Note: the PDK is modified. The flow below ran on IHP SG13G2 with a modified .lib file, in which the cells' delays, pin capacitances and power were randomly rescaled. The results are therefore not those of the original IHP SG13G2. The other PDK files (.lef, .gds, wire RC) are unchanged.

$ cat src/rtl/iob2axi_rd_multi.sv
// iob2axi_rd_multi: AXI4 read bridge for a single multi-burst read command.
// A command (byte address, word count) is split into consecutive INCR bursts,
// each capped by MAX_BURST and, when IOB2AXI_RD_4K_SPLIT_EN is defined, by
// 4 KB boundaries. Only one burst is outstanding at a time. Returned beats pass
// straight through onto a native write port with an incrementing byte address.
//
// Optional feature macro: IOB2AXI_RD_4K_SPLIT_EN (bursts never cross 4 KB).
//
// Ports:
//   clk, rst            clock, synchronous active-high reset
//   run, addr, length   command; accepted when run & ready; length 0 is a no-op
//   ready, error        idle flag; sticky error for the last command
//   m_axi_ar*           AXI4 read address channel (single ID, constant attrs)
//   m_axi_r*            AXI4 read data channel
//   m_valid, m_addr,    native write side; m_ready back-pressures rready
//   m_wdata, m_wstrb,
//   m_ready
module iob2axi_rd_multi #(
  parameter int unsigned ADDR_W    = 32,
  parameter int unsigned DATA_W    = 32,
  parameter int unsigned XFER_W    = 16,
  parameter int unsigned MAX_BURST = 256
) (
  input  logic                  clk,
  input  logic                  rst,
  input  logic                  run,
  input  logic [ADDR_W-1:0]     addr,
  input  logic [XFER_W-1:0]     length,
  output logic                  ready,
  output logic                  error,
  output logic [0:0]            m_axi_arid,
  output logic [ADDR_W-1:0]     m_axi_araddr,
  output logic [7:0]            m_axi_arlen,
  output logic [2:0]            m_axi_arsize,
  output logic [1:0]            m_axi_arburst,
  output logic [0:0]            m_axi_arlock,
  output logic [3:0]            m_axi_arcache,
  output logic [2:0]            m_axi_arprot,
  output logic [3:0]            m_axi_arqos,
  output logic                  m_axi_arvalid,
  input  logic                  m_axi_arready,
  input  logic [0:0]            m_axi_rid,
  input  logic [DATA_W-1:0]     m_axi_rdata,
  input  logic [1:0]            m_axi_rresp,
  input  logic                  m_axi_rlast,
  input  logic                  m_axi_rvalid,
  output logic                  m_axi_rready,
  output logic                  m_valid,
  output logic [ADDR_W-1:0]     m_addr,
  output logic [DATA_W-1:0]     m_wdata,
  output logic [DATA_W/8-1:0]   m_wstrb,
  input  logic                  m_ready
);

  localparam int unsigned Bytes = DATA_W / 8;
  localparam int unsigned Size  = $clog2(Bytes);
  // Wide enough for remain, MAX_BURST and the 13-bit distance to a 4 KB edge.
  localparam int unsigned CntW  = (XFER_W > 13) ? XFER_W + 1 : 14;
  localparam logic [ADDR_W-1:0] AlignMask = ~(ADDR_W'(Bytes - 1));
  localparam logic [ADDR_W-1:0] AddrInc   = ADDR_W'(Bytes);

`ifdef IOB2AXI_RD_4K_SPLIT_EN
  localparam bit Split4k = 1'b1;
`else
  localparam bit Split4k = 1'b0;
`endif

  typedef enum logic [1:0] {StIdle, StAddr, StData} state_e;

  state_e              state_q, state_d;
  logic [ADDR_W-1:0]   cur_addr_q, cur_addr_d;
  logic [XFER_W-1:0]   remain_q, remain_d;
  logic [8:0]          bcnt_q, bcnt_d;
  logic [8:0]          beats_q, beats_d;
  logic                error_q, error_d;

  logic                beat_ok;
  logic                last_beat;
  logic [ADDR_W-1:0]   addr_aligned;
  logic                unused_rid;

  // Beats for the next burst: min(remain, MAX_BURST[, words to 4 KB edge]).
  function automatic logic [8:0] calc_beats(input logic [ADDR_W-1:0] a,
                                             input logic [XFER_W-1:0] r);
    logic [CntW-1:0] lim;
    logic [CntW-1:0] rem;
    logic [CntW-1:0] to4k;
    lim = CntW'(MAX_BURST);
    rem = '0;
    rem[XFER_W-1:0] = r;
    to4k = CntW'((13'd4096 - {1'b0, a[11:0]}) >> Size);
    if (Split4k && (to4k < lim)) lim = to4k;
    if (rem < lim) lim = rem;
    return 9'(lim);
  endfunction

  assign addr_aligned = addr & AlignMask;
  assign beat_ok      = (state_q == StData) && m_axi_rvalid && m_ready;
  assign last_beat    = (bcnt_q == (beats_q - 9'd1));
  assign unused_rid   = ^m_axi_rid;

  always_ff @(posedge clk) begin
    if (rst) begin
      state_q    <= StIdle;
      cur_addr_q <= '0;
      remain_q   <= '0;
      bcnt_q     <= '0;
      beats_q    <= '0;
      error_q    <= 1'b0;
    end else begin
      state_q    <= state_d;
      cur_addr_q <= cur_addr_d;
      remain_q   <= remain_d;
      bcnt_q     <= bcnt_d;
      beats_q    <= beats_d;
      error_q    <= error_d;
    end
  end

  always_comb begin
    state_d    = state_q;
    cur_addr_d = cur_addr_q;
    remain_d   = remain_q;
    bcnt_d     = bcnt_q;
    beats_d    = beats_q;
    error_d    = error_q;
    case (state_q)
      StIdle: begin
        if (run) begin
          error_d = 1'b0;
          if (length != '0) begin
            cur_addr_d = addr_aligned;
            remain_d   = length;
            beats_d    = calc_beats(addr_aligned, length);
            state_d    = StAddr;
          end
        end
      end
      StAddr: begin
        if (m_axi_arready) begin
          state_d = StData;
          bcnt_d  = '0;
        end
      end
      StData: begin
        if (beat_ok) begin
          remain_d   = remain_q - 1'b1;
          cur_addr_d = cur_addr_q + AddrInc;
          bcnt_d     = bcnt_q + 9'd1;
          if (m_axi_rresp != 2'b00) error_d = 1'b1;
          // rlast must coincide with the final beat of the burst we asked for.
          if (m_axi_rlast != last_beat) error_d = 1'b1;
          // Burst length is owned by us; rlast never ends a burst early.
          if (last_beat) begin
            if (remain_d != '0) begin
              state_d = StAddr;
              beats_d = calc_beats(cur_addr_d, remain_d);
            end else begin
              state_d = StIdle;
            end
          end
        end
      end
      default: state_d = StIdle;
    endcase
  end

  assign ready         = (state_q == StIdle);
  assign error         = error_q;

  assign m_axi_arid    = 1'b0;
  assign m_axi_araddr  = cur_addr_q;
  assign m_axi_arlen   = 8'(beats_q - 9'd1);
  assign m_axi_arsize  = 3'(Size);
  assign m_axi_arburst = 2'b01;
  assign m_axi_arlock  = 1'b0;
  assign m_axi_arcache = 4'd2;
  assign m_axi_arprot  = 3'd2;
  assign m_axi_arqos   = 4'd0;
  assign m_axi_arvalid = (state_q == StAddr);
  assign m_axi_rready  = (state_q == StData) && m_ready;

  assign m_valid       = (state_q == StData) && m_axi_rvalid;
  assign m_addr        = cur_addr_q;
  assign m_wdata       = m_axi_rdata;
  assign m_wstrb       = '1;

endmodule

$ cat config.mk
export PLATFORM = ihp-sg13g2
export DESIGN_NAME = iob2axi_rd_multi
export DESIGN_NICKNAME = d
export VERILOG_FILES = /design/src/rtl/iob2axi_rd_multi.sv
export SDC_FILE = /design/constraint.sdc
export NUM_CORES = 1
export LEC_CHECK = 0
export BUFFER_PORTS_ARGS = -buffer_cell sg13g2_buf_2
export CORE_ASPECT_RATIO = 1.25
export CORE_MARGIN = 20
export CORE_UTILIZATION = 51
export DETAILED_ROUTE_END_ITERATION = 6
export LIB_FILES = /design/modified/sg13g2_stdcell_typ_1p20V_25C.lib
export PLACE_DENSITY = 0.94
export SYNTH_ARGS = -nofsm -noshare
export SYNTH_HDL_FRONTEND = slang
export SYNTH_SLANG_ARGS = --single-unit
$ cat constraint.sdc
create_clock -name clk -period 1.3 [get_ports clk]
set_input_delay 0.195 -clock clk [delete_from_list [all_inputs] [get_ports clk]]
set_output_delay 0.195 -clock clk [all_outputs]
set_load 0.1 [all_outputs]
$ cat ihp-sg13g2_excerpts/config.mk
# Some lines of ihp-sg13g2/config.mk
# The design's config.mk overrides what is set with ?=.
export DONT_USE_CELLS += \
sg13g2_lgcp_1 \
sg13g2_sighold \
sg13g2_slgcp_1 \
sg13g2_dfrbp_2
export IO_PLACER_V ?= Metal2
export IO_PLACER_H ?= Metal3
export MIN_ROUTING_LAYER    ?= Metal2
export MAX_ROUTING_LAYER    ?= Metal5
$ cat ihp-sg13g2_excerpts/tech.lef
# Some lines of ihp-sg13g2/lef/sg13g2_tech.lef
LAYER Metal1
  TYPE ROUTING ;
  DIRECTION HORIZONTAL ;
  PITCH 0.42 ;
  WIDTH 0.16 ;
END Metal1
LAYER Metal2
  TYPE ROUTING ;
  DIRECTION VERTICAL ;
  PITCH 0.48 ;
  WIDTH 0.20 ;
END Metal2
LAYER Metal3
  TYPE ROUTING ;
  DIRECTION HORIZONTAL ;
  PITCH 0.42 ;
  WIDTH 0.20 ;
END Metal3
LAYER Metal4
  TYPE ROUTING ;
  DIRECTION VERTICAL ;
  PITCH 0.48 ;
  WIDTH 0.20 ;
END Metal4
LAYER Metal5
  TYPE ROUTING ;
  DIRECTION HORIZONTAL ;
  PITCH 0.42 ;
  WIDTH 0.20 ;
END Metal5
# Some lines of ihp-sg13g2/lef/sg13g2_stdcell.lef
SITE CoreSite
  CLASS CORE ;
  SIZE 0.48 BY 3.78 ;
END CoreSite
$ cat ihp-sg13g2_excerpts/setRC.tcl
# Some lines of ihp-sg13g2/setRC.tcl
# kohm/um and pF/um, for estimates until the routed wires are extracted.
set_layer_rc -layer Metal2 -resistance 2.53519E-03 -capacitance 1.69121E-04
set_layer_rc -layer Metal3 -resistance 1.54329E-03 -capacitance 1.82832E-04
set_layer_rc -layer Metal4 -resistance 6.31424E-04 -capacitance 1.66454E-04
set_layer_rc -layer Metal5 -resistance 6.84051E-04 -capacitance 8.57431E-05
set_wire_rc -signal -resistance 2.07259E-03 -capacitance 1.73072E-04
set_wire_rc -clock -resistance 2.48603E-03 -capacitance 1.44812E-04
$ cat ihp-sg13g2_excerpts/modified/cells.lib
/* modified .lib (not the original values) */
/* An excerpt, not the whole library; the values are the modified ones that the flow read. It holds,
   for a selection of cell families, the type with the most total area after synthesis of the first
   run. It also covers part of the worst setup path after layout of the first run. Some of that
   path's arcs have their delay table, with only the index points near the path's slews and loads.
   Where several tables fit an arc's edges, the slowest sets its delay; tables that set no delay on
   this path are left out. Further tables are examples, with their first few index points only.
   Everything else is left out. */
/* /design/modified/sg13g2_stdcell_typ_1p20V_25C.lib (modified) */
library (sg13g2_stdcell_typ_1p20V_25C) {
  delay_model : table_lookup;
  capacitive_load_unit (1,pf);
  leakage_power_unit : "1pW";
  time_unit : "1ns";
  voltage_unit : "1V";
  nom_voltage : 1.2;
  power_lut_template (POWER_7x7ds1) {
    variable_1 : input_transition_time;
    variable_2 : total_output_net_capacitance;
  }
  lu_table_template (TIMING_DELAY_7x7ds1) {
    variable_1 : input_net_transition;
    variable_2 : total_output_net_capacitance;
  }
  power_lut_template (passive_POWER_7x1ds1) {
    variable_1 : input_transition_time;
  }
  cell (sg13g2_a22oi_1) {
    area : 10.8486;
    cell_leakage_power : 69.4325;
    pin (Y) {
      direction : "output";
      function : "!((A1*A2)+(B1*B2))";
      timing () {
        related_pin : "A1";
        timing_sense : negative_unate;
        timing_type : combinational;
        cell_rise (TIMING_DELAY_7x7ds1) {
          index_1 ("0.0186, 0.0966");
          index_2 ("0.001, 0.0234, 0.039");
          values ( \
            "0.0475863, 0.163284, 0.242652", \
            "0.0721846, 0.192593, 0.27229" \
          );
        }
      }
    }
    pin (A1) {
      direction : "input";
      capacitance : 0.00400366;
    }
    pin (A2) {
      direction : "input";
      capacitance : 0.00399344;
    }
    pin (B1) {
      direction : "input";
      capacitance : 0.00391885;
    }
    pin (B2) {
      direction : "input";
      capacitance : 0.00388985;
    }
  }
  cell (sg13g2_and2_1) {
    area : 9.072;
    cell_leakage_power : 114.216;
    pin (X) {
      direction : "output";
      function : "(A*B)";
      timing () {
        related_pin : "A";
        timing_sense : positive_unate;
        timing_type : combinational;
        cell_rise (TIMING_DELAY_7x7ds1) {
          index_1 ("0.0186, 0.0966, 0.174");
          index_2 ("0.001, 0.0234");
          values ( \
            "0.0669605, 0.136433", \
            "0.0994721, 0.169927", \
            "0.120807, 0.192097" \
          );
        }
      }
    }
    pin (A) {
      direction : "input";
      capacitance : 0.00249171;
    }
    pin (B) {
      direction : "input";
      capacitance : 0.0024854;
    }
  }
  cell (sg13g2_buf_1) {
    area : 7.2576;
    cell_leakage_power : 61.7775;
    pin (X) {
      direction : "output";
      function : "A";
      internal_power () {
        related_pin : "A";
        rise_power (POWER_7x7ds1) {
          index_1 ("0.0186, 0.0966");
          index_2 ("0.001, 0.0234, 0.039");
          values ( \
            "0.00514298, 0.00551198, 0.0055025", \
            "0.00489874, 0.0052012, 0.00527032" \
          );
        }
      }
    }
    pin (A) {
      direction : "input";
      capacitance : 0.0027387;
    }
  }
  cell (sg13g2_buf_4) {
    area : 14.5152;
    pin (X) {
      direction : "output";
      function : "A";
      timing () {
        related_pin : "A";
        timing_sense : positive_unate;
        timing_type : combinational;
        cell_rise (TIMING_DELAY_7x7ds1) {
          index_1 ("0.0186, 0.0966");
          index_2 ("0.0936, 0.156");
          values ( \
            "0.123036, 0.160015", \
            "0.159057, 0.195843" \
          );
        }
      }
    }
    pin (A) {
      direction : "input";
      capacitance : 0.0044796;
    }
  }
  cell (sg13g2_dfrbpq_1) {
    area : 48.9888;
    cell_leakage_power : 229.732;
    pin (Q) {
      direction : "output";
      function : "IQ";
      timing () {
        related_pin : "CLK";
        timing_sense : non_unate;
        timing_type : rising_edge;
        cell_fall (TIMING_DELAY_7x7ds1) {
          index_1 ("0.0186, 0.0966, 0.174");
          index_2 ("0.0234, 0.039, 0.0648");
          values ( \
            "0.138018, 0.160862, 0.198567", \
            "0.162923, 0.185858, 0.223543", \
            "0.179591, 0.202501, 0.240173" \
          );
        }
      }
    }
    pin (CLK) {
      direction : "input";
      capacitance : 0.00276968;
      internal_power () {
        rise_power (passive_POWER_7x1ds1) {
          index_1 ("0.0186, 0.0966, 0.174");
          values ( \
            "0.00817463, 0.00788877, 0.00790831" \
          );
        }
      }
    }
    pin (D) {
      direction : "input";
      capacitance : 0.00141962;
    }
    pin (RESET_B) {
      direction : "input";
      capacitance : 0.00508666;
    }
    ff (IQ,IQN) {
      clear : "RESET_B'";
      clocked_on : "CLK";
      next_state : "D";
    }
  }
  cell (sg13g2_inv_1) {
    area : 5.4432;
    cell_leakage_power : 50.4026;
    pin (Y) {
      direction : "output";
      function : "!(A)";
      timing () {
        related_pin : "A";
        timing_sense : negative_unate;
        timing_type : combinational;
        cell_rise (TIMING_DELAY_7x7ds1) {
          index_1 ("0.0186, 0.0966");
          index_2 ("0.001, 0.0234, 0.039");
          values ( \
            "0.0148066, 0.0611258, 0.0922586", \
            "0.02868, 0.0917129, 0.124086" \
          );
        }
      }
    }
    pin (A) {
      direction : "input";
      capacitance : 0.00355564;
    }
  }
  cell (sg13g2_mux2_1) {
    area : 18.144;
    cell_leakage_power : 137.95;
    pin (X) {
      direction : "output";
      function : "(!S*A0)+(S*A1)";
      timing () {
        related_pin : "A0";
        timing_sense : positive_unate;
        timing_type : combinational;
        cell_rise (TIMING_DELAY_7x7ds1) {
          index_1 ("0.0186, 0.0966, 0.174");
          index_2 ("0.001, 0.0234, 0.039");
          values ( \
            "0.0552114, 0.104564, 0.135585", \
            "0.0800298, 0.129615, 0.160704", \
            "0.0969185, 0.147128, 0.178316" \
          );
        }
      }
    }
    pin (A0) {
      direction : "input";
      capacitance : 0.00372594;
    }
    pin (A1) {
      direction : "input";
      capacitance : 0.00386538;
    }
    pin (S) {
      direction : "input";
      capacitance : 0.00676742;
    }
  }
  cell (sg13g2_nand2_1) {
    area : 7.2576;
    cell_leakage_power : 38.1854;
    pin (Y) {
      direction : "output";
      function : "!(A*B)";
      timing () {
        related_pin : "A";
        timing_sense : negative_unate;
        timing_type : combinational;
        cell_rise (TIMING_DELAY_7x7ds1) {
          index_1 ("0.0186, 0.0966, 0.174");
          index_2 ("0.001, 0.0234, 0.039");
          values ( \
            "0.0156754, 0.0599336, 0.0897662", \
            "0.0301569, 0.089364, 0.120261", \
            "0.0373837, 0.112683, 0.147269" \
          );
        }
      }
    }
    pin (A) {
      direction : "input";
      capacitance : 0.00259734;
    }
    pin (B) {
      direction : "input";
      capacitance : 0.00268031;
    }
  }
  cell (sg13g2_nor2_1) {
    area : 7.2576;
    cell_leakage_power : 57.2172;
    pin (Y) {
      direction : "output";
      function : "!(A+B)";
    }
    pin (A) {
      direction : "input";
      capacitance : 0.00328393;
    }
    pin (B) {
      direction : "input";
      capacitance : 0.00315258;
    }
  }
  cell (sg13g2_nor4_2) {
    area : 21.7728;
    pin (Y) {
      direction : "output";
      function : "!(A+B+C+D)";
      timing () {
        related_pin : "A";
        timing_sense : negative_unate;
        timing_type : combinational;
        cell_rise (TIMING_DELAY_7x7ds1) {
          index_1 ("0.0186, 0.0966");
          index_2 ("0.001, 0.0468");
          values ( \
            "0.0756187, 0.262558", \
            "0.0929288, 0.280242" \
          );
        }
      }
    }
    pin (A) {
      direction : "input";
      capacitance : 0.00621959;
    }
    pin (B) {
      direction : "input";
      capacitance : 0.00617453;
    }
    pin (C) {
      direction : "input";
      capacitance : 0.00612582;
    }
    pin (D) {
      direction : "input";
      capacitance : 0.00597669;
    }
  }
  cell (sg13g2_o21ai_1) {
    area : 9.072;
    cell_leakage_power : 51.9224;
    pin (Y) {
      direction : "output";
      function : "!((A1+A2)*B1)";
      timing () {
        related_pin : "A1";
        timing_sense : negative_unate;
        timing_type : combinational;
        cell_rise (TIMING_DELAY_7x7ds1) {
          index_1 ("0.0186, 0.0966");
          index_2 ("0.001, 0.0234");
          values ( \
            "0.0407733, 0.136412", \
            "0.0581625, 0.15618" \
          );
        }
      }
      internal_power () {
        related_pin : "B1";
        rise_power (POWER_7x7ds1) {
          index_1 ("0.0186, 0.0966");
          index_2 ("0.001, 0.0234");
          values ( \
            "0.000932116, 0.00121478", \
            "0.000847703, 0.00108487" \
          );
        }
      }
    }
    pin (A1) {
      direction : "input";
      capacitance : 0.00330412;
    }
    pin (A2) {
      direction : "input";
      capacitance : 0.00327379;
    }
    pin (B1) {
      direction : "input";
      capacitance : 0.00314544;
    }
  }
  cell (sg13g2_or2_1) {
    area : 9.072;
    cell_leakage_power : 93.0649;
    pin (X) {
      direction : "output";
      function : "(A+B)";
      timing () {
        related_pin : "A";
        timing_sense : positive_unate;
        timing_type : combinational;
        cell_rise (TIMING_DELAY_7x7ds1) {
          index_1 ("0.0186, 0.0966, 0.174");
          index_2 ("0.001, 0.0234, 0.039");
          values ( \
            "0.05073, 0.110107, 0.149197", \
            "0.0841774, 0.144025, 0.183163", \
            "0.105747, 0.166378, 0.205478" \
          );
        }
      }
    }
    pin (A) {
      direction : "input";
      capacitance : 0.00303656;
    }
    pin (B) {
      direction : "input";
      capacitance : 0.00282546;
    }
  }
  cell (sg13g2_tiehi) {
    area : 7.2576;
    cell_leakage_power : 32.517;
    pin (L_HI) {
      direction : "output";
      function : "1";
    }
  }
  cell (sg13g2_xnor2_1) {
    area : 14.5152;
    cell_leakage_power : 146.075;
    pin (Y) {
      direction : "output";
      function : "!(A^B)";
      timing () {
        related_pin : "B";
        timing_sense : positive_unate;
        timing_type : combinational;
        when : "A";
        cell_rise (TIMING_DELAY_7x7ds1) {
          index_1 ("0.0186, 0.0966, 0.174");
          index_2 ("0.001, 0.0234, 0.039");
          values ( \
            "0.0537768, 0.106568, 0.140386", \
            "0.0792615, 0.133243, 0.167376", \
            "0.0961264, 0.150814, 0.18511" \
          );
        }
      }
    }
    pin (A) {
      direction : "input";
      capacitance : 0.0059591;
    }
    pin (B) {
      direction : "input";
      capacitance : 0.00539361;
    }
  }
}
The following results are with the modified .lib, not the original.
Word-level counts from Yosys, hierarchy flattened
Cells that the tools add are included.

word-level totals
  bits of input ports = 90
  logic and storage cells = 68
  bits in registers = 69
  output and inout port bits = 131

operators by class
  add/sub/neg operators = 4
  multiplexer cells = 31
  magnitude comparators = 2
  reduce and logical (&&, ||, !) cells = 14
  eq/ne operators = 11

operator list
  operator                 count
  $mux W32                 3
  $mux W9                  9
  $pmux W32 S2             1
  $mux W16                 3
  $pmux W9 S2              2
  $add A32 B3 Y32 const B  1
  $lt A16 B9 Y1 const B    2
  $pmux W16 S2             1
  $reduce_bool A16 Y1      2
  $sub A16 B1 Y16 const B  1
  $mux W2                  5
  $add A9 B1 Y9 const B    1
  $eq A9 B9 Y1             1
  $sub A9 B1 Y9 const B    1
  $reduce_and A4 Y1        2
  $ne A2 B1 Y1 const B     3
  $ne A2 B2 Y1 const B     3
  $pmux W2 S3              1
  $reduce_and A6 Y1        1
  $reduce_bool A2 Y1       3
  $mux W1                  5
  $reduce_and A5 Y1        1
  $logic_and A1 B1 Y1      3
  $ne A3 B1 Y1 const B     1
  other kinds (6)          6

Depth between registers and ports, before layout
Gate-level depths: netlist of the first run.

  word-level depth = 7
  depth in mapped cells = 11
  gate-level depth less buffers = 7

Least setup slack after synthesis of the first run
OpenSTA, ideal clock, no wires.

  path type = flip-flop to flip-flop
  from = register cur_addr_q[2] (netlist: m_addr[2])
  to = register cur_addr_q[26] (netlist: m_addr[26])
  period minus slack after synthesis = 1.430 ns
  setup time = 0.089 ns
  path buffers = 4
  path slack = -0.130 ns
  data arrival time = 1.342 ns
  cell stages (with the launch flop) = 12
  data required time = 1.211 ns
  path through = dfrbpq_1 > buf_8 > and4_1 > buf_4 > nand4_1 > buf_4 > or3_1 > buf_4 > nor3_2 > a21oi_1 > nand2b_1 > a221oi_1

on the way
  longest elaborated chain between the ends = 3

ends and longest elaborated chain
  element                   RTL line  text
  start: declaration        71        logic [ADDR_W-1:0] cur_addr_q, cur_addr_d;
  start signal: assignment  112       cur_addr_q <= cur_addr_d;
  $add A32 B3 Y32           148       cur_addr_d = cur_addr_q + AddrInc;
  $mux W32                  146       if (beat_ok) begin
  $pmux W32 S2              127       case (state_q)

Every way passes these cells. The select of a mux whose other input is x is not followed.
A chain may end at the register's enable or synchronous reset.

Worst setup path after layout of the first run
  from = register beats_q[0]
  to = output m_axi_arlen[7]

on the way
  longest elaborated chain between the ends = 1

ends and longest elaborated chain
  element                   RTL line  text
  start: declaration        74        logic [8:0] beats_q, beats_d;
  start signal: assignment  115       beats_q <= beats_d;
  $sub A9 B1 Y9             173       assign m_axi_arlen = 8'(beats_q - 9'd1);
  end: declaration          33        output logic [7:0] m_axi_arlen,

Every way passes these cells.

The excerpt's cells in the synthesized netlist of the first run
cells by type
  library cell      count  area of all instances (sq um)
  dfrbpq_1          67     3282.2
  buf_1             122    885.4
  o21ai_1           60     544.3
  nor2_1            62     450.0
  a22oi_1           40     433.9
  xnor2_1           20     290.3
  nand2_1           37     268.5
  inv_1             25     136.1
  and2_1            14     127.0
  buf_4             5      72.6
  mux2_1            4      72.6
  or2_1             7      63.5
  nor4_2            2      43.5
  tiehi             1      7.3
  other types (19)  206    2222.6
  all cells         672    8899.9

Slew, load and delay along the final worst setup path of the first run
Loads are pin plus wire capacitance. Wire resistance can move a delay away from a plain table lookup.

launch
  path type = flip-flop to output port
  launch clock arrival = 0.2640 ns

arcs
  library cell  pins      edges         input wire delay (ns)  input slew (ns)  fanout  output load (pF)  cell delay (ns)  output arrival (ns)
  dfrbpq_1      CLK to Q  rise to fall  0.0000                 0.0224           7       0.0387            0.1614           0.4254
  nor4_2        A to Y    fall to rise  0.0005                 0.0817           4       0.0232            0.1801           0.6059
  and2_1        A to X    rise to rise  0.0005                 0.1677           3       0.0183            0.1739           0.7803
  xnor2_1       B to Y    rise to rise  0.0003                 0.0876           1       0.0077            0.0924           0.8730
  buf_4         A to X    rise to rise  0.0001                 0.0777           1       0.1039            0.1547           1.0278

end of the path
  data arrival time = 1.0304 ns
  data required time = 1.1050 ns
  path slack = 0.0746 ns

The following results are with the modified .lib, not the original.
==> results summary, run 1 <==
The routed design uses 8541 µm of Metal3 wire. The number of synthesis warnings came out at 1. The average wire per cell in the routed design is 24.94 µm.

The unique cell type count in the Yosys netlist is 33. The achievable clock frequency came out at 816.0 MHz. The number of diodes added for antenna fixing came out at 0. The sum of net half-perimeters after detailed placement is 16,740 µm.

The post-detailed-route via-to-cell ratio came out at 5.973. The count of maximum capacitance violations is 0. The maximum level of the CTS H-tree is 4.

The final critical path takes up 94.26% of the cycle. The worst hold path stage count came out at 2. The placeable core region came out at 16,890 µm².

The synthesized design contains 67 register bits. The required time of the critical path is 1.11 ns. The library cells used most frequently in the layout, excluding fill and tap cells, are buf_2 (133), tiehi (75), buf_1 (74), dfrbpq_1 (63), nor2_1 (62). The vertical extent of the die came out at 187.7 µm. The run finished, with violations left.

The number of port buffers is 127. The worst path needs 1.225 ns of the cycle, external delays included. The via count of the first global-routing pass is 4,875.

Setup slack on the worst reg-to-reg path comes out at 0.09 ns. The initial antenna violation count is 0. The die covers 29,690 µm².

The synthesized design spends more area on one cell type than any other, namely dfrbpq_1. The root buffer cell chosen for the clock tree is buf_8. The detailed router put a total of 11,240 µm of wire on Metal2. The internal power component came out at 4.337 mW. For this run, design rule violations remaining after detail routing come to 0. Summed over its instances, the top area cell type makes up 36.88% of the synthesized netlist area. The netlist area before placement is 8901 µm².

The most common cell after layout, fill and taps aside is buf_2. The checks that failed: fanout limit. The detailed-router iteration count before antenna repair is 4. The final layout contains routed wiring with a total length of 21,330 µm.

Setup repair after global routing left no endpoint under its margin. The startpoint type of the worst setup path is a register. The synthesis-to-layout area growth came out at 24.48%. In this run the power spent charging and discharging nets is 2.405 mW.

Counting every instance in the synthesized netlist gives 672. For this configuration, the core starts out at a cell density of 52.70%. The fraction of the yosys area taken by sequential cells came out at 36.88%. Hold repair after CTS inserted 0 buffers. The congestion estimate from routability-driven global placement came to 0.5386. The number of max-fanout violations in the final report is 1. After synthesis, the cell types taking the most area are dfrbpq_1 (37%), buf_1 (9.9%), o21ai_1 (6.1%), nor2_1 (5.1%), a22oi_1 (4.9%). The path class of the tightest hold or removal check is in -> reg. The post-route clock skew came out at 0.007460 ns. The total negative setup slack is 0 ns. The pin count of the biggest net entering global routing came out at 17. At the pin with the least slew margin, the transition time is 0.2286 ns. The proportion of power drawn by combinational gates came out at 26.8%. The width of the chip came out at 158.2 µm. After the last flow step, the layout net total stands at 932. In the global route stage, overall resource usage came out at 9.641%.

After clock tree synthesis, the clock-pin slew on the worst setup and hold paths is 0.02 ns. The maximum buffer depth of the clock tree is 2. The total count of hold-check failures in the final report was 0. The critical path is of the reg -> out type. The count of filler cells inserted in the layout came out at 856. The count of final max-slew check failures came out at 0. The detail route stage leaves a number of antenna-violating nets equal to 0. The highest net fanout along the worst path is 7.

The data arrival time at the worst-slack endpoint is 1.03 ns. The number of I/O pins came out at 221. The clock network is responsible for 38.7% of the overall power. The number of well taps came out at 0. After the first detailed-routing iteration, the DRC count stood at 354. The worst reg-to-reg path cell count is 7.

The dominant synthesized flop cell is dfrbpq_1. The final setup violation count is 0. The worst setup path is captured at an output pin. The number of standard cells in the layout, taps in and fillers out came out at 855. Dividing total power by cell area gives a power density of 608.5 nW/µm². The wire length of the first global-routing pass is 32,790 µm. TritonCTS built the clock tree.

At the later pin of the worst-skew pair, clock insertion delay measures 0.26 ns. The instance count after placement with tap cells included came out at 820. The fraction of power consumed by sequential logic is 34.6%.

The via total after detailed routing came out at 5,107. The largest voltage drop on the vdd net is 0.01182 V. The leakage dissipation came out at 240.1 nW.

The CTS sink count is 67. After global routing the overflow that remains totals 0. Of the total power, the share spent switching nets is 35.67%. The Metal4 wirelength from detailed routing is 1519 µm.

The fraction of final layout cells sized beyond drive strength 1 came out at 19.30%. The relative slew slack came out at 90.88%. The synthesized area divided by synthesized cell count is 13.25 µm². Clock tree synthesis inserted a total of 17 buffers. In this run the core area contains 38 standard-cell rows. The worst hold slack is 0.07398 ns.
what timing repair did:
item,in CTS,in global routing
setup endpoints to repair,0,13
gates resized for setup,0,6
setup buffers,0,3
cell usage after synthesis, types with 18 or more instances:
master,instances
a21oi_1,36
nor2_1,62
nand3_1,18
nor3_1,26
a21o_1,20
a22oi_1,40
nand2_1,37
xnor2_1,20
buf_1,122
inv_1,25
dfrbpq_1,67
o21ai_1,60
power groups by stage:
stage	combinational, mW	clock [mW]	sequential [mW]
after floorplan	1.38	0	2.56
after global placement	1.75	0	2.33
after detailed placement	1.76	0	2.34
after CTS	1.78	2.64	2.33
after global routing	1.91	2.73	2.35
final	1.80	2.61	2.33
worst max-delay path, cell delays in order, from the launching register on:
cell	delay, ns
dfrbpq_1	0.16
nor4_2	0.18
and2_1	0.17
xnor2_1	0.09
buf_4	0.15
kinds of logic after synthesis:
| family | after synthesis | share of synthesized area, % |
|---|---|---|
| DFF | 67 | 36.88 |
| other | 2 | 0.1631 |
| and+or+nand+nor | 237 | 23.81 |
| buffers and inverters | 162 | 13.64 |
| AOI/OAI and AO/OA | 170 | 19.80 |
| xor gates and xnor gates | 30 | 4.893 |
| muxes | 4 | 0.8155 |
through the flow:
stage	total power, mW	instance area, µm²	util, %	setup slack, ns
after CTS	6.743	11030	65.31	0.003066
after floorplan	3.938	9569	-	0.008925
after global placement	4.080	10170	60.23	0.06386
after detailed placement	4.104	10170	60.23	0.01432
after global routing	6.987	11080	65.60	0.01677
final	6.742	11080	65.60	0.07457
sequential cells by signal, summed over array words and instances, names as in the netlist:
register and flops:
error 1, m_addr 30, bcnt_q 9, remain_q 16, state_q 2, beats_q 9
metal layers:
layer	track usage (%)	share of wire, %
Metal5	0	0.12
Metal4	0.5942	7.1
Metal3	13.54	40
Metal2	25.58	53
final timing paths:
path,end,start
max,m_axi_arlen[7],beats_q[0]$_SDFFE_PP0P_
min reg2reg,m_addr[31]$_SDFFE_PP0P_,m_addr[31]$_SDFFE_PP0P_
max reg2reg,beats_q[8]$_SDFFE_PP0P_,remain_q[11]$_SDFFE_PP0P_
min,state_q[1]$_SDFFE_PP0P_,rst
cell type report:
class                   count  area (µm²)  share of cell area [%]
clock buffers              32       858.2                   7.745
inverters                  25       136.1                   1.228
multi-input cells         441        4405                   39.76
flip-flops and latches     67        3290                   29.69
tie cells                  93       675.0                   6.091
repair buffers            197        1716                   15.49
No activity file was read; power rests on OpenSTA's default activity.
==> run 2, diff against run 1 <==
--- a/config.mk
+++ b/config.mk
@@ -5,13 +5,15 @@
 export SDC_FILE = /design/constraint.sdc
 export NUM_CORES = 1
 export LEC_CHECK = 0
+export ABC_AREA = 1
 export BUFFER_PORTS_ARGS = -buffer_cell sg13g2_buf_2
 export CORE_ASPECT_RATIO = 1.25
 export CORE_MARGIN = 20
-export CORE_UTILIZATION = 51
+export CORE_UTILIZATION = 52
+export CTS_BUF_LIST = sg13g2_buf_4 sg13g2_buf_8
 export DETAILED_ROUTE_END_ITERATION = 6
 export LIB_FILES = /design/modified/sg13g2_stdcell_typ_1p20V_25C.lib
-export PLACE_DENSITY = 0.94
+export PLACE_DENSITY = 0.95
 export SYNTH_ARGS = -nofsm -noshare
 export SYNTH_HDL_FRONTEND = slang
 export SYNTH_SLANG_ARGS = --single-unit
The following results are with the modified .lib, not the original.
==> results summary, run 2 <==
In the layout the commonest cells are buf_2 (138), inv_1 (121), buf_1 (108), o21ai_1 (87), tiehi (75). The average wire per cell in the routed design came out at 22.99 µm (-7.8%). The DRC violations left came out at 0 (unchanged). The number of DRC markers in iteration 0 came out at 432 (+22%). The critical path depth in cells is 23 (+19).

The fraction of synthesized cell area taken by the top area cell type was 37.35% (+0.47 points). The netlist area before placement came out at 8787 µm² (-1.3%). The post-detailed-route count of antenna-violating nets came out at 0 (unchanged). The slowest stage of the critical path is the dfrbpq_2 cell. The via total after detailed routing is 5,388 (+5.5%). The area fraction in compound gates after synthesis came to 17.16% (-2.6 points). The worst reg-to-reg path cell count is 23 (+16).

For this run, the leading register cell type out of synthesis is dfrbpq_1. The number of buffers and inverters on the critical path came out at 4 (+3). The post-route fraction of the period consumed by the critical path came to 117.1% (+23 points). The initial antenna violation count came to 0 (unchanged). The number of I/O pins is 221 (unchanged). The highest net fanout along the worst path came to 7 (unchanged). The detailed-router iteration count before antenna repair came out at 5 (+1).

The flow ran to the end, but the final reports show violations. The commonest cells after synthesis are inv_1 (112), buf_1 (106), o21ai_1 (87). The worst stage delay on the critical path came out at 0.12 ns (-0.06 ns).

The multiplexer area fraction after synthesis is 0% (-0.82 points). The clock transition at the registers of the reported paths came out at 0.03 ns (about the same). The via count of the first global-routing pass came to 5,091 (+4.4%). The vertical extent of the die came out at 185.3 µm (-1.3%).

The clock tree root buffer cell is buf_8. In this design, the largest share of critical-path delay is due to simple AND/OR/NAND/NOR gates. The number of max-fanout violations in the final report was 1 (unchanged).

The post-synthesis simple-gate area fraction is 23.15% (-0.66 points). The number of synthesis warnings came out at 1 (unchanged). The worst hold path stage count is 3 (+1). The total global routing overflow is 0 (unchanged). The final-stage net count came to 1,061 (+14%). The critical path is of the reg -> reg type.

The most common cell after layout, fill and taps aside is buf_2. The number of diodes added for antenna fixing is 0 (unchanged). The maximum level of the CTS H-tree came out at 4 (unchanged). The synthesis-stage register bit count was 67 (unchanged). The post-route clock skew came out at 0.004956 ns (-0.002504 ns). The routability congestion estimate is 0.5497 (+2.1%). The count of final max-slew check failures is 0 (unchanged). The xor/xnor share of the synthesized area is 3.304% (-1.6 points). The cell type with the highest occurrence count on the critical path is nand2_2. The unique cell type count in the Yosys netlist came to 32 (-3.0%). The relative slew slack came out at 91.98% (+1.1 points). The slew of the pin with the lowest slew margin is 0.2011 ns (-0.02743 ns).

The required time of the critical path came to 1.42 ns (+0.31 ns). The clock period minus worst slack is 1.522 ns (+0.2966 ns). The sum of net half-perimeters after detailed placement came to 16,790 µm (+0.30%). Yosys attributes the largest share of cell area to dfrbpq_1 (37%), o21ai_1 (9.0%), buf_1 (8.8%), inv_1 (6.9%), nand2_1 (6.9%). The worst setup slack after layout is -0.2220 ns (-0.2966 ns). The maximum buffer depth of the clock tree is 2 (unchanged). The final reports fail on fanout limit, setup timing. The achievable clock frequency is 657.0 MHz (-19%). The number of buffers inserted during clock tree synthesis came out at 17 (unchanged). The starting utilization of the core area is 54.31% (+1.6 points). The number of standard cells in the layout, taps in and fillers out came to 982 (+15%). By area, the combinational part of the netlist is dominated by simple AND/OR/NAND/NOR gates. The largest voltage drop on the vdd net is 0.01165 V (-1.4%). The fraction of the yosys area taken by sequential cells is 37.35% (+0.47 points). The worst hold path belongs to the class in -> reg.

The signal on the critical path passes through nor3_2 -> nand2_2 -> or2_1 -> nor2_2 -> nand2_2 -> nor2_2 -> nand2_2 -> inv_2 -> nand2_2 -> nor2_2 -> nand2_2 -> nor2_2 -> nand2_2 -> xnor2_1 -> inv_1 -> nor2b_2 -> nand2b_2 -> nand4_1 -> nand2_2 -> inv_4 -> buf_8 -> o21ai_1 -> nor2b_1. The final total power is 7.909 mW (+17%). The synthesis-to-layout area growth came out at 29.40%. The wire length of the first global-routing pass is 34,200 µm (+4.3%). The overall routing resource usage came out at 10.52% (+0.88 points).

The total routed wirelength is 22,570 µm (+5.9%). The total negative setup slack is -3.942 ns (-3.942 ns). The instance count after placement with tap cells included came out at 912 (+11%). Setup repair after global routing could not meet its margin everywhere. The count of maximum capacitance violations is 0 (unchanged). The clock tree from TritonCTS is done. By instance count, the leading cell after synthesis is inv_1. The worst-case setup slack after placement came out at -0.1322 ns (-0.1465 ns). The startpoint type of the worst setup path is a register. The final setup violation count came out at 23 (+23). The fraction of final layout cells sized beyond drive strength 1 came out at 24.44% (+5.1 points). The clock network latency to the later pin of the worst-skew pair came out at 0.20 ns (-0.06 ns). The data arrival time at the worst-slack endpoint came out at 1.65 ns (+0.62 ns). The post-detailed-route via-to-cell ratio came out at 5.487 (-8.1%). The number of port buffers is 127 (unchanged). The leakage dissipation came out at 208.0 nW (-13%). The total count of hold-check failures in the final report is 0 (unchanged).

The area enclosed by the die boundary came to 28,960 µm² (-2.4%). The CTS sink count came out at 67 (unchanged). The final design area excluding fillers is 11,370 µm² (+2.6%). The placeable core region is 16,180 µm² (-4.2%).

The post-synthesis instance total came out at 724 (+7.7%). The flip-flop count of the largest register after layout came to 30 (unchanged). The power per standard cell area came out at 695.5 nW/µm² (+14%). The category of the worst setup path capture point is a register. The synthesized area divided by synthesized cell count came out at 12.14 µm² (-8.4%). The largest total area in the synthesized netlist belongs to dfrbpq_1. The standard-cell row count is 37 (-2.6%). The number of well taps came out at 0 (unchanged). The total placed instance area was 10,410 µm² (+2.3%).

The width of the chip came to 156.3 µm (-1.2%). The pin count of the biggest net entering global routing is 17 (unchanged).
[run 2: changes by cell type after synthesis, moves of 9 or more]
cell     delta
inv_1      +87
o21ai_1    +27
a22oi_1    -31
a21o_1     -18
nand2_2    +10
nand2_1    +46
nor4_1      -9
buf_1      -16
and2_1     -12
a21oi_1    +20
xor2_1     -10
[run 2: area by class of cell]
class                      count  area, µm²
clock buffer                  17      401.0
timing repair buffer         256       2279
sequential                    67       3299
tie                           93      675.0
clock inverter                13      70.76
fill                         758       4808
multi-input combinational    420       3993
inverter                     116      653.2
[run 2: layer usage]
| metal | vias to the layer above | global-route usage [%] | wire (µm) |
|---|---|---|---|
| Metal5 | - | 0 | 3 |
| Metal4 | 2 | 1.082 | 2262 |
| Metal3 | 356 | 13.21 | 7909 |
| Metal2 | 2334 | 29.96 | 12400 |
| Metal1 | 2696 | - | - |
[run 2: cells by family after synthesis]
group | after synthesis
AO/OA/AOI/OAI | 160
AND/OR/NAND/NOR | 240
flip-flops | 67
buffers and inverters | 235
other | 2
XOR/XNOR | 20
[run 2: worst reg2reg max path, stage delays in order (launching register included)]
cell      delay, ns
dfrbpq_2       0.12
nor3_2         0.08
nand2_2        0.05
or2_1          0.11
nor2_2         0.05
nand2_2        0.04
nor2_2         0.05
nand2_2        0.04
inv_2          0.03
nand2_2        0.04
nor2_2         0.05
nand2_2        0.06
nor2_2         0.04
nand2_2        0.05
xnor2_1        0.09
inv_1          0.05
nor2b_2        0.06
nand2b_2       0.08
nand4_1        0.09
nand2_2        0.08
inv_4          0.03
buf_8          0.07
o21ai_1        0.06
nor2b_1        0.02
[run 2: worst paths after layout]
kind	start	end	slack, ns
max	remain_q[0]$_SDFFE_PP0P_	beats_q[7]$_SDFFE_PP0P_	-0.22
min	addr[12]	m_addr[12]$_SDFFE_PP0P_	0.13
max reg2reg	remain_q[0]$_SDFFE_PP0P_	beats_q[7]$_SDFFE_PP0P_	-0.22
min reg2reg	bcnt_q[1]$_SDFFE_PP0P_	bcnt_q[1]$_SDFFE_PP0P_	0.20
[run 2: power by group]
part,switching (mW),internal (mW)
logic,3.00,0.820
registers,0.176,2.36
clock network,0.672,0.875
total,3.85,4.06
[run 2: timing repair]
item	CTS	global route
setup endpoints to repair	23	33
setup buffers	41	13
pin swaps	8	30
hold buffers	0	0
resized for setup	24	20
endpoints found under the hold margin	0	0
[run 2: through the flow]
step	hold WS [ns]	util, %
CTS	0.1212	69.78
global placement	0.1900	64.35
finish	0.1337	70.28
global route	0.1119	70.28
detailed placement	0.1954	64.35
floorplan	0.1834	-
==> run 3, diff against run 2 <==
--- a/config.mk
+++ b/config.mk
@@ -17,3 +17,4 @@
 export SYNTH_ARGS = -nofsm -noshare
 export SYNTH_HDL_FRONTEND = slang
 export SYNTH_SLANG_ARGS = --single-unit
+export TNS_END_PERCENT = 30
The following results are with the modified .lib, not the original.
==> results summary, run 3 (synthesized netlist as in run 2, its figures left out) <==
The total negative setup slack is -4.374 ns (-0.4329 ns). The initial antenna violation count is 0 (unchanged). The clock transition at the registers of the reported paths is 0.02 ns (about the same). The internal power component was 4.134 mW (+1.8%). The starting utilization of the core area was 54.31% (unchanged). The area enclosed by the die boundary came to 28,960 µm² (unchanged). The hold-fix buffer count after cts came out at 0 (unchanged).

The total global routing overflow came out at 0 (unchanged). The count of filler cells inserted in the layout is 749 (-1.2%). The flip-flop and latch area came out at 3299 µm² (unchanged). The power per standard cell area is 690.1 nW/µm² (-0.77%). Setup repair after global routing could not meet its margin everywhere. The highest net fanout along the worst path was 8 (+1). The fraction of power consumed by sequential logic came out at 31.5% (-0.6 points). The proportion of total power due to net switching came out at 48.78% (+0.10 points). The data arrival time at the worst-slack endpoint came out at 1.67 ns (+0.02 ns).

The most common cell after layout, fill and taps aside is buf_1. The placeable core region came to 16,180 µm² (unchanged). The fraction of final layout cells sized beyond drive strength 1 came to 22.39% (-2.0 points). The count of final max-slew check failures is 0 (unchanged). The number of port buffers came out at 127 (unchanged). The number of diodes added for antenna fixing is 0 (unchanged). The wire length of the first global-routing pass came out at 34,170 µm (about the same). The maximum level of the CTS H-tree came out at 4 (unchanged). The worst setup path is launched from a register.

The total routed wirelength is 23,760 µm (+5.2%). The switching power came out at 3.936 mW (+2.3%). The slew of the pin with the lowest slew margin came to 0.1940 ns (-0.007117 ns).

The sum of net half-perimeters after detailed placement is 15,880 µm (-5.4%). The post-route fraction of the period consumed by the critical path was 119.2% (+2.1 points). The footprint of the multi-input gates is 3957 µm² (-0.91%). The post-detailed-route via-to-cell ratio came out at 5.463 (-0.43%). The number of buffers inserted during clock tree synthesis was 17 (unchanged). The worst setup slack after layout is -0.2495 ns (-0.02749 ns). The root buffer cell chosen for the clock tree is buf_8. The Metal4 wirelength from detailed routing was 2764 µm (+22%). The post-detailed-route count of antenna-violating nets is 0 (unchanged). The final-stage net count is 1,115 (+5.1%).

The via total after detailed routing is 5,660 (+5.0%). The number of max-fanout violations in the final report is 1 (unchanged). The final design area excluding fillers is 11,690 µm² (+2.8%). The startpoint identified for the worst hold timing path is addr[12].

The Metal3 wire length came out at 8570 µm (+8.4%). The leakage dissipation came out at 197.7 nW (-4.9%). The post-route clock skew is 0.003139 ns (-0.001817 ns). The DRC violations left is 0 (unchanged). The final reports fail on fanout limit, setup timing. Compared with the post-synthesis result, the final layout area differs by 33.08%.

The share of power burned in the clock network is 19.0% (-0.6 points). The pin count of the biggest net entering global routing was 17 (unchanged). The width of the chip came out at 156.3 µm (unchanged). The via count of the first global-routing pass was 5,240 (+2.9%). The overall routing resource usage was 10.43% (-0.090 points). The number of I/O pins came out at 221 (unchanged).

The startpoint identified for the worst register-to-register timing path is remain_q[0]$_SDFFE_PP0P_. The final setup violation count is 31 (+35%). The routability congestion estimate is 0.5721 (+4.1%). The required time of the critical path came to 1.42 ns (about the same). STA classifies the critical path endpoint as a register. The vertical extent of the die is 185.3 µm (unchanged). The total placed instance area is 10,330 µm² (-0.77%). The count of maximum capacitance violations came out at 0 (unchanged). The clock network latency to the later pin of the worst-skew pair is 0.20 ns (about the same). The clock tree from TritonCTS is done. The number of DRC markers in iteration 0 came out at 387 (-10%). The critical path startpoint is remain_q[0]$_SDFFE_PP0P_. The critical path is of the reg -> reg type. The path class of the tightest hold or removal check is in -> reg. The total count of hold-check failures in the final report came out at 0 (unchanged). The relative slew slack is 92.26% (+0.28 points). The highest metal layer with signal wires is Metal5. The flip-flop count of the largest register after layout is 30 (unchanged). The detailed-router iteration count before antenna repair is 4 (-1). The number of well taps came out at 0 (unchanged). The final total power came out at 8.070 mW (+2.0%). The clock period minus worst slack is 1.550 ns (+0.02749 ns). The maximum buffer depth of the clock tree came to 2 (unchanged). The standard-cell row count is 37 (unchanged). The average wire per cell in the routed design is 22.93 µm (-0.24%). The worst hold slack is 0.1354 ns (+0.001656 ns). The proportion of power drawn by combinational gates was 49.6% (+1.3 points). The largest voltage drop on the vdd net came out at 0.01180 V (+1.3%). The achievable clock frequency was 645.4 MHz (-1.8%). The run finished, with violations left.

The worst-case setup slack after placement came to -0.1239 ns (+0.008312 ns). The CTS sink count was 67 (unchanged). The Metal2 wire length is 12,360 µm (-0.29%). The top cell types in the final layout, fill and taps aside, are buf_1 (162), buf_2 (140), inv_1 (121), o21ai_1 (87), tiehi (75).
run 3: cell count changes in the layout (fill, tap and decap cells not counted), moves of 2 or more:
cell,before,now
buf_1,108,162
nor2b_1,10,13
nor2b_2,5,2
buf_2,138,140
buf_4,4,2
nand2_1,66,68
nand2_2,27,25
nor2_1,50,52
nor2_2,11,9
run 3: critical path, stage by stage, from the launching register on:
cell and delay (ns):
dfrbpq_2 0.12, nor3_2 0.08, nand2_2 0.04, or2_1 0.11, nor2_2 0.05, buf_1 0.06
buf_1 0.05, buf_1 0.05, buf_1 0.06, buf_1 0.06, buf_1 0.06, buf_1 0.05
buf_1 0.07, buf_1 0.09, nor2_1 0.03, o21ai_1 0.09, nand4_1 0.11, nand2_2 0.09
inv_4 0.03, buf_8 0.07, o21ai_1 0.06, nor2b_1 0.02
run 3: worst paths after layout:
| path | end | depth (start not counted) | slack [ns] |
|---|---|---|---|
| setup reg to reg | beats_q[3]$_SDFFE_PP0P_ | 21 | -0.25 |
| hold / removal | m_addr[12]$_SDFFE_PP0P_ | 3 | 0.14 |
| hold reg to reg | bcnt_q[1]$_SDFFE_PP0P_ | 2 | 0.20 |
| setup / recovery | beats_q[3]$_SDFFE_PP0P_ | 21 | -0.25 |
run 3: cell type report:
class | count | share of cell area [%]
Tie cell | 93 | 5.772
Inverter | 116 | 5.586
Clock buffer | 17 | 3.429
Clock inverter | 13 | 0.6051
Sequential cell | 67 | 28.21
Multi-Input combinational cell | 420 | 33.84
Timing Repair Buffer | 310 | 22.56
run 3: power groups by stage:
stage / registers [mW] / clock network, mW / logic, mW
2_1_floorplan: 2.99 / 0 / 2.55
3_3_place_gp: 2.52 / 0 / 3.47
3_5_place_dp: 2.54 / 0 / 3.53
4_1_cts: 2.53 / 1.55 / 3.69
5_1_grt: 2.56 / 1.64 / 4.23
6_report: 2.54 / 1.53 / 4.00
run 3: layer usage:
metal,track usage [%],up-vias
Metal1,-,2801
Metal2,28.82,2450
Metal3,13.79,398
Metal4,1.066,11
Metal5,0,-
run 3: stage by stage:
stage	util (%)	std cells
after floorplan	-	815
after global placement	63.86	909
after detailed placement	63.86	909
after CTS	70.39	1007
after global routing	72.28	1036
final	72.28	1036
run 3: timing repair:
| item | in CTS | in global routing |
|---|---|---|
| setup buffers | 68 | 30 |
| pin swaps | 12 | 16 |
| resized for setup | 23 | 22 |
| cloned | 0 | 0 |
| hold endpoints to repair | 0 | 0 |
| endpoints found under the setup margin | 21 | 34 |
